## src/rtl/cordic_vector_if.sv

```systemverilog
// I/Q sample and phase-result bundle for the CORDIC vectoring core.
// Handshake: valid-only streaming. A sample is taken on every rising clk
// edge where valid_i=1; there is no ready/backpressure. valid_o marks the
// cycle in which z_o/inst_freq carry a new result; otherwise they hold.
interface cordic_vector_if;
  logic [11:0] x_i;
  logic [11:0] y_i;
  logic [11:0] z_i;
  logic        valid_i;
  logic [11:0] z_o;
  logic [15:0] inst_freq;
  logic        valid_o;

  modport master (
    output x_i, y_i, z_i, valid_i,
    input  z_o, inst_freq, valid_o
  );

  modport slave (
    input  x_i, y_i, z_i, valid_i,
    output z_o, inst_freq, valid_o
  );
endinterface

```

## src/rtl/cordic_vector_core.sv

```systemverilog
// Fully pipelined vectoring-mode CORDIC: phase of an I/Q sample as a 12-bit
// binary angle plus the wrapped phase step to the previous valid sample.
// Pipeline: input register, pre-rotation, ITER micro-rotations, output.
module cordic_vector_core #(
  parameter int ITER = 11,
  parameter int IW   = 16
) (
  input logic            clk,
  input logic            rst,
  cordic_vector_if.slave bus
);

  // atan(2^-i) in units where 2^15 = pi (16-bit binary angle)
  localparam logic [15:0] ATAN_TAB [0:13] = '{
    16'd8192, 16'd4836, 16'd2555, 16'd1297, 16'd651, 16'd326, 16'd163,
    16'd81,   16'd41,   16'd20,   16'd10,   16'd5,   16'd3,   16'd1
  };
  localparam logic [IW-1:0] QUARTER = {2'b01, {(IW-2){1'b0}}};

  // input capture
  logic [11:0] in_x, in_y, in_z;
  logic        in_v;

  // pre-rotation combinational result
  logic signed [IW-1:0] sx, sy, px, py;
  logic        [IW-1:0] zb, pz;
  logic                 pnull;

  // stage k holds the result after k micro-rotations (k=0 is pre-rotation)
  logic signed [IW-1:0] xs [0:ITER];
  logic signed [IW-1:0] ys [0:ITER];
  logic        [IW-1:0] zs [0:ITER];
  logic        [ITER:0] vs;
  // (0,0) has no defined angle; the flag freezes z so the result is z_i
  logic        [ITER:0] ns;

  // output stage
  logic [11:0] z_new, d, prev, z_o_r;
  logic [15:0] inst_r;
  logic        vo, first;

  // Valid bits of every stage; reset flushes all in-flight samples.
  always_ff @(posedge clk) begin
    if (rst) begin
      in_v <= 1'b0;
      vs   <= '0;
    end else begin
      in_v <= bus.valid_i;
      vs   <= {vs[ITER-1:0], in_v};
    end
  end

  // Quadrant fold so the micro-rotations only need to cover +/-90 degrees.
  always_comb begin
    sx    = {{(IW-14){in_x[11]}}, in_x, 2'b00};
    sy    = {{(IW-14){in_y[11]}}, in_y, 2'b00};
    zb    = {in_z, {(IW-12){1'b0}}};
    pnull = (in_x == 12'd0) && (in_y == 12'd0);
    px    = sx;
    py    = sy;
    pz    = zb;
    if (sx[IW-1]) begin
      if (!sy[IW-1]) begin
        px = sy;
        py = -sx;
        pz = zb + QUARTER;
      end else begin
        px = -sy;
        py = sx;
        pz = zb - QUARTER;
      end
    end
  end

  // Datapath registers; contents of bubble stages are don't-care.
  always_ff @(posedge clk) begin
    in_x  <= bus.x_i;
    in_y  <= bus.y_i;
    in_z  <= bus.z_i;
    xs[0] <= px;
    ys[0] <= py;
    zs[0] <= pz;
    ns[0] <= pnull;
    for (int i = 0; i < ITER; i++) begin
      ns[i+1] <= ns[i];
      if (!ys[i][IW-1]) begin
        xs[i+1] <= xs[i] + (ys[i] >>> i);
        ys[i+1] <= ys[i] - (xs[i] >>> i);
        zs[i+1] <= ns[i] ? zs[i] : zs[i] + IW'(ATAN_TAB[i]);
      end else begin
        xs[i+1] <= xs[i] - (ys[i] >>> i);
        ys[i+1] <= ys[i] + (xs[i] >>> i);
        zs[i+1] <= ns[i] ? zs[i] : zs[i] - IW'(ATAN_TAB[i]);
      end
    end
  end

  // Round the IW-bit angle to 12 bits and form the wrapped phase step.
  always_comb begin
    z_new = 12'((zs[ITER] + IW'(8)) >> (IW - 12));
    d     = z_new - prev;
  end

  // Output register: only a valid sample updates results and history.
  always_ff @(posedge clk) begin
    if (rst) begin
      vo     <= 1'b0;
      z_o_r  <= '0;
      inst_r <= '0;
      prev   <= '0;
      first  <= 1'b1;
    end else begin
      vo <= vs[ITER];
      if (vs[ITER]) begin
        z_o_r  <= z_new;
        inst_r <= first ? 16'd0 : {{4{d[11]}}, d};
        prev   <= z_new;
        first  <= 1'b0;
      end
    end
  end

  assign bus.z_o       = z_o_r;
  assign bus.inst_freq = inst_r;
  assign bus.valid_o   = vo;

endmodule

```

## src/flat_wrapper.sv

```systemverilog
// flat-port wrapper written by rule: the top's interface ports become plain ports
module cordic_vector_core_flat 
#(
  parameter int ITER = 11,
  parameter int IW   = 16
)
  (clk, rst, bus_x_i, bus_y_i, bus_z_i, bus_valid_i, bus_z_o, bus_inst_freq, bus_valid_o);
  cordic_vector_if bus_i ();
  input logic clk;
  input logic rst;
  input wire logic [$bits(bus_i.x_i)-1:0] bus_x_i;
  input wire logic [$bits(bus_i.y_i)-1:0] bus_y_i;
  input wire logic [$bits(bus_i.z_i)-1:0] bus_z_i;
  input wire logic [$bits(bus_i.valid_i)-1:0] bus_valid_i;
  output wire logic [$bits(bus_i.z_o)-1:0] bus_z_o;
  output wire logic [$bits(bus_i.inst_freq)-1:0] bus_inst_freq;
  output wire logic [$bits(bus_i.valid_o)-1:0] bus_valid_o;
  assign bus_i.x_i = bus_x_i;
  assign bus_i.y_i = bus_y_i;
  assign bus_i.z_i = bus_z_i;
  assign bus_i.valid_i = bus_valid_i;
  assign bus_z_o = bus_i.z_o;
  assign bus_inst_freq = bus_i.inst_freq;
  assign bus_valid_o = bus_i.valid_o;
  cordic_vector_core #(.ITER(ITER), .IW(IW)) u_core (.clk(clk), .rst(rst), .bus(bus_i));
endmodule
```

## config.mk

```make
export PLATFORM = ihp-sg13g2
export DESIGN_NAME = cordic_vector_core_flat
export DESIGN_NICKNAME = d
export VERILOG_FILES = /design/src/rtl/cordic_vector_if.sv /design/src/rtl/cordic_vector_core.sv /design/src/flat_wrapper.sv
export SDC_FILE = /design/constraint.sdc
export NUM_CORES = 2
export LEC_CHECK = 0
export BUFFER_PORTS_ARGS = -buffer_cell sg13g2_buf_2
export CORE_MARGIN = 25
export CORE_UTILIZATION = 40
export CTS_CLUSTER_DIAMETER = 150
export DETAILED_ROUTE_END_ITERATION = 16
export GPL_TIMING_DRIVEN = 0
export PLACE_DENSITY = 0.58
export SETUP_SLACK_MARGIN = 0.4
export SLEW_MARGIN = 20
export SYNTH_ARGS = -nofsm -noshare
export SYNTH_HDL_FRONTEND = slang
export SYNTH_SLANG_ARGS = --single-unit
```

## constraint.sdc

```tcl
create_clock -name clk -period 4.93 [get_ports clk]
set_clock_uncertainty 0.1 [all_clocks]
set_input_delay 0.2465 -clock clk [delete_from_list [all_inputs] [get_ports clk]]
set_output_delay 0.2465 -clock clk [all_outputs]
set_load 0.02 [all_outputs]
```

== After elaboration in Yosys (flattened, before gate mapping) ==
Memories as Yosys holds them, arrays and structs flattened.
Cells that the tools add are included.
W data, S select, Z words.

* Bits in latches: 0
* Bits in writable memories: 576
* Memories: 3
* Flip-flop bits (word level): 90
* Input port bits: 39
* Output and inout bits: 29
* Bits in read-only memories: 0

{| class="wikitable"
|+ Memory list
! name !! depth !! width !! rd ports !! clocked after Yosys merged registers in !! wr ports !! RTL line !! text
|-
| u_core.xs || 12 || 16 || 11 || 0 || 12 || cordic_vector_core.sv:30 || <nowiki>logic signed [IW-1:0] xs [0:ITER];</nowiki>
|-
| u_core.ys || 12 || 16 || 11 || 0 || 12 || cordic_vector_core.sv:31 || <nowiki>logic signed [IW-1:0] ys [0:ITER];</nowiki>
|-
| u_core.zs || 12 || 16 || 12 || 0 || 12 || cordic_vector_core.sv:32 || <nowiki>logic [IW-1:0] zs [0:ITER];</nowiki>
|}

* Magnitude comparators: 0
* Reduce and logical (&&, ||, !) cells: 3
* Equality and inequality tests: 0
* Multiply operators: 0
* Shift-type cells: 0
* Muxes and demuxes: 84
* Add/subtract/negate cells: 71
* Divide/modulo/power cells: 0
* Bitwise logic cells: 33

{| class="wikitable"
|+ Operators by type and width
! kind !! count
|-
| $mux W16 || 62
|-
| $or A1 B1 Y1 || 33
|-
| $add A16 B10 Y16 || 2
|-
| $add A16 B11 Y16 || 2
|-
| $add A16 B12 Y16 || 2
|-
| $add A16 B13 Y16 || 2
|-
| $add A16 B14 Y16 || 2
|-
| $add A16 B15 Y16 || 2
|-
| $add A16 B4 Y16 const B || 2
|-
| $add A16 B6 Y16 || 2
|-
| $add A16 B7 Y16 || 2
|-
| $add A16 B8 Y16 || 2
|-
| $add A16 B9 Y16 || 2
|-
| $neg A14 Y16 || 2
|-
| $sub A16 B10 Y16 || 2
|-
| $sub A16 B11 Y16 || 2
|-
| $sub A16 B12 Y16 || 2
|-
| $sub A16 B13 Y16 || 2
|-
| $sub A16 B14 Y16 || 2
|-
| $sub A16 B15 Y16 || 2
|-
| $sub A16 B16 Y16 || 2
|-
| $sub A16 B6 Y16 || 2
|-
| $sub A16 B7 Y16 || 2
|-
| $sub A16 B8 Y16 || 2
|-
| other kinds (29) || 52
|}

== Longest topological paths before layout ==
An unclocked memory read counts as a cell.

* Depth in word-level cells: 4
* Mapped depth: 21
* Depth with buffers taken out: 14

== Worst setup path before layout ==
OpenSTA, ideal clock, no wires.

* Path kind: register to register
* Start point: register, netlist name u_core.bus.z_o[1]
* End point: register u_core.inst_r[14], in the netlist u_core.bus.inst_freq[14]
* Period minus slack after synthesis: 2.440 ns
* Slack: 2.490 ns
* Stages on the path, launching flop included: 19
* Path buffers: 4
* Arrival: 2.212 ns
* Data required time: 4.702 ns
* Cell sequence: dfrbpq_1 -> buf_4 -> nor2b_1 -> and2_1 -> buf_2 -> or4_1 -> buf_1 -> a21o_1 -> a21oi_2 -> nand3_1 -> a221oi_1 -> a21oi_1 -> o21ai_1 -> nand4_1 -> buf_2 -> or4_1 -> nand4_1 -> mux2_1 -> o21ai_1

{| class="wikitable"
|+ RTL lines
! element !! RTL line !! text
|-
| to (signal assigned) || cordic_vector_core.sv:116 || <nowiki>inst_r <= first ? 16'd0 : {{4{d[11]}}, d};</nowiki>
|-
| to (decl) || cordic_vector_core.sv:39 || <nowiki>logic [15:0] inst_r;</nowiki>
|}

==> flow_summary.ini <==
[timing]
tightestPinTransition_ns = 0.3754
slew_headroom = 0.8503
fmaxAchievable_mhz = 320.9
period_share = 0.6320
finalSetupTns_ns = 0
final_hold_viol_count = 0
setup_viol = 0
slew_viol_final = 0
drv_fanout = 1
fin_crit_ns = 3.116
rsz0062_at_grt = no

[status]
violations = fanout limit
status = complete, but fails checks

[clock_network]
clock_sinks = 561
cts_setup_buffers = 0
ctsHoldBuffers = 37
h-tree-depth = 4
cts_buffers = 88
ctsLongestPathBuffers = 3
clkTransAtPathRegs_ns = 0.03
cts_tree = built
cts_root_buffer = buf_16
cts.repair.resized = 0
clock_latency_ns = 0.35

[placement]
placed_area_mm2 = 0.07286
io_buffers = 66
gp_congestion = 0.4491
dp_hpwl_um = 89500

[synthesis]
yosysSeqAreaShare = 0.4082
yosys.cell_types.count = 43
ys_warn_count = 1
synth_xor_area_frac = 0.1641
synth_mux_area_frac = 0.01005
postSynthCellCount = 4478
syn_avg_cell_area_um2 = 15.04
synth-compound-area-share = 0.1142
synth_ff_type = dfrbpq_1
ys_seq_elements = 561
synth_comb_area_leader = simple AND/OR/NAND/NOR gates
synthSimpleGateAreaFrac = 0.2116
syn_area_mm2 = 0.06733

[critical_path]
cpPeakStageDelay_ns = 0.20
rrSetupSlack_ns = 1.81
r2r_start = u_core.zs[11][4]$_DFF_P_
critPathMostFrequentCell = buf_1
cpMaxStageDelayCell = xnor2_1
crit_path_start_kind = flop
worstRegToRegCells = 20
worstPathMaxFanout = 8
worstPathCellList = buf_8 -> buf_1 -> nand3_1 -> buf_4 -> buf_1 -> or2_1 -> buf_1 -> xnor2_1 -> a21o_1 -> a21oi_2 -> a22oi_1 -> nor3_1 -> a21oi_1 -> o21ai_1 -> nand4_1 -> buf_2 -> or4_1 -> nand4_1 -> mux2_1 -> o21ai_1
required_ns = 5.04
critPathKind = reg2reg
worst_ep_arrival_time_ns = 3.22
r2r_end = u_core.bus.inst_freq[14]$_SDFFE_PP0P_
cp-end-kind = flop

[final_layout]
drive_gt1_frac = 0.06679
antenna_cells = 0
final_cell_mix = 561 x dfrbpq_1, 561 x tiehi, 543 x buf_1, 536 x xnor2_1, 426 x nor2_1
syn2layout_area_growth_pct = 15.73
nNetsFinal = 5390
final_util = 0.4662
design_area_mm2 = 0.07792

[grt]
grtUsagemetal4 = 0.002326
grt-busiest-layer = Metal2
gr-usage-all-layers = 0.06900
antenna_found_initial = 0
use_metal2 = 0.1908
grt_first_pass_wirelength_um = 178900
grt_pass1_vias = 28320
grt_max_degree = 17
overflow = 0
grtUsagemetal3 = 0.09283

[job]
drv_cap = 0

[route]
drc = 0
drt_wl_total_um = 112500
antenna_left = 0
via_per_inst = 5.539
first_iter_violations = 1706
firstDrtPassIters = 5
vias = 29690
wire_per_inst_um = 20.99

[hold_path]
holdPathEnd = u_core.zs[1][12]$_DFF_P_
holdCritStartpoint = u_core.zs[0][12]$_DFF_P_
holdPathStages = 0
hold_class = reg2reg

[die]
fp.dieH_um = 460.3
rows = 108
die-area_mm2 = 0.2118
nWellTaps = 0
die_w_um = 460.3
pin_count = 68
coreArea_mm2 = 0.1672
start_util = 0.4028
synth_stat cells (2+ instances only):
cell type,n,share of area
a21o_1,60,0.011
a21o_2,4,0.00086
a21oi_1,298,0.040
a21oi_2,6,0.0013
a221oi_1,63,0.014
a22oi_1,76,0.012
and2_1,100,0.013
and3_1,37,0.0070
and4_1,7,0.0015
buf_1,423,0.046
buf_16,5,0.0034
buf_2,71,0.0096
buf_4,38,0.0082
buf_8,29,0.010
dfrbpq_1,561,0.41
inv_1,172,0.014
inv_2,6,0.00065
mux2_1,34,0.0092
mux2_2,3,0.00089
nand2_1,263,0.028
nand2_2,5,0.00081
nand2b_1,136,0.018
nand2b_2,2,0.00043
nand3_1,97,0.013
nand3b_1,28,0.0053
nand4_1,41,0.0066
nor2_1,426,0.046
nor2_2,7,0.0011
nor2b_1,107,0.014
nor3_1,155,0.021
nor3_2,8,0.0019
nor4_1,43,0.0070
nor4_2,8,0.0026
o21ai_1,258,0.035
or2_1,68,0.0092
or3_1,40,0.0075
or4_1,28,0.0060
xnor2_1,536,0.12
xor2_1,225,0.049
critical path, delay by kind of cell (launching register included):
family | cells | cell delay [ns]
xor+xnor | 1 | 0.20
buf+inv | 6 | 0.72
mux | 1 | 0.18
simple gates | 6 | 0.77
compound gates | 6 | 0.84
flops | 1 | 0.18
stage by stage:
stage	hold slack, ns	setup WS, ns	std cells
floorplan	0.08358	2.490	5038
global placement	0.08372	2.092	5104
detailed placement	0.08422	1.865	5224
CTS	0.03306	1.854	5360
global route	0.01838	1.559	5360
finish	0.09025	1.814	5360
logic make-up after synthesis:
family,Yosys count
buf+inv,745
simple gates,1607
flops,561
other cells,2
xor+xnor,761
compound gates,765
mux,37
sequential cells by signal, indices dropped and copies added, names as in the netlist:
register              count
u_core.bus.valid_o        1
u_core.ys               155
u_core.in_v               1
u_core.in_x              12
u_core.ns                11
u_core.vs                12
u_core.in_z              12
u_core.first              1
u_core.bus.inst_freq     12
u_core.in_y              12
u_core.zs               177
u_core.bus.z_o           12
u_core.xs               143
worst max-delay path by stage:
stage,from,cells after the start,endpoint
final,u_core.zs[11][4]$_DFF_P_,20,u_core.bus.inst_freq[14]$_SDFFE_PP0P_
after global routing,u_core.ys[1][3]$_DFF_P_,20,u_core.xs[0][61]$_DFF_P_
after CTS,u_core.zs[11][4]$_DFF_P_,20,u_core.bus.inst_freq[14]$_SDFFE_PP0P_
after detailed placement,u_core.zs[11][4]$_DFF_P_,20,u_core.bus.inst_freq[14]$_SDFFE_PP0P_
after global placement,u_core.ys[0][2]$_DFF_P_,16,u_core.xs[0][30]$_DFF_P_
after floorplan,u_core.bus.z_o[1]$_SDFFE_PP0P_,18,u_core.bus.inst_freq[14]$_SDFFE_PP0P_
area by class of cell:
type / instances / area [um2]
Buffer: 566 / 5176
Clock buffer: 98 / 4445
Clock inverter: 1 / 5.443
Fill cell: 10010 / 89230
Inverter: 179 / 990.7
Multi-Input combinational cell: 3170 / 33660
Sequential cell: 561 / 27480
Tie cell: 562 / 4079
Timing Repair Buffer: 223 / 2074
layer usage:
metal   wire length [um]  up-vias
Metal1                 -    16200
Metal2             67360    12920
Metal3             41050      565
Metal4              4066        4
Metal5                12        -
Power is left out: the tool's default activity adds up to more than one toggle a clock period on the data nets, which glitch-free logic cannot reach.
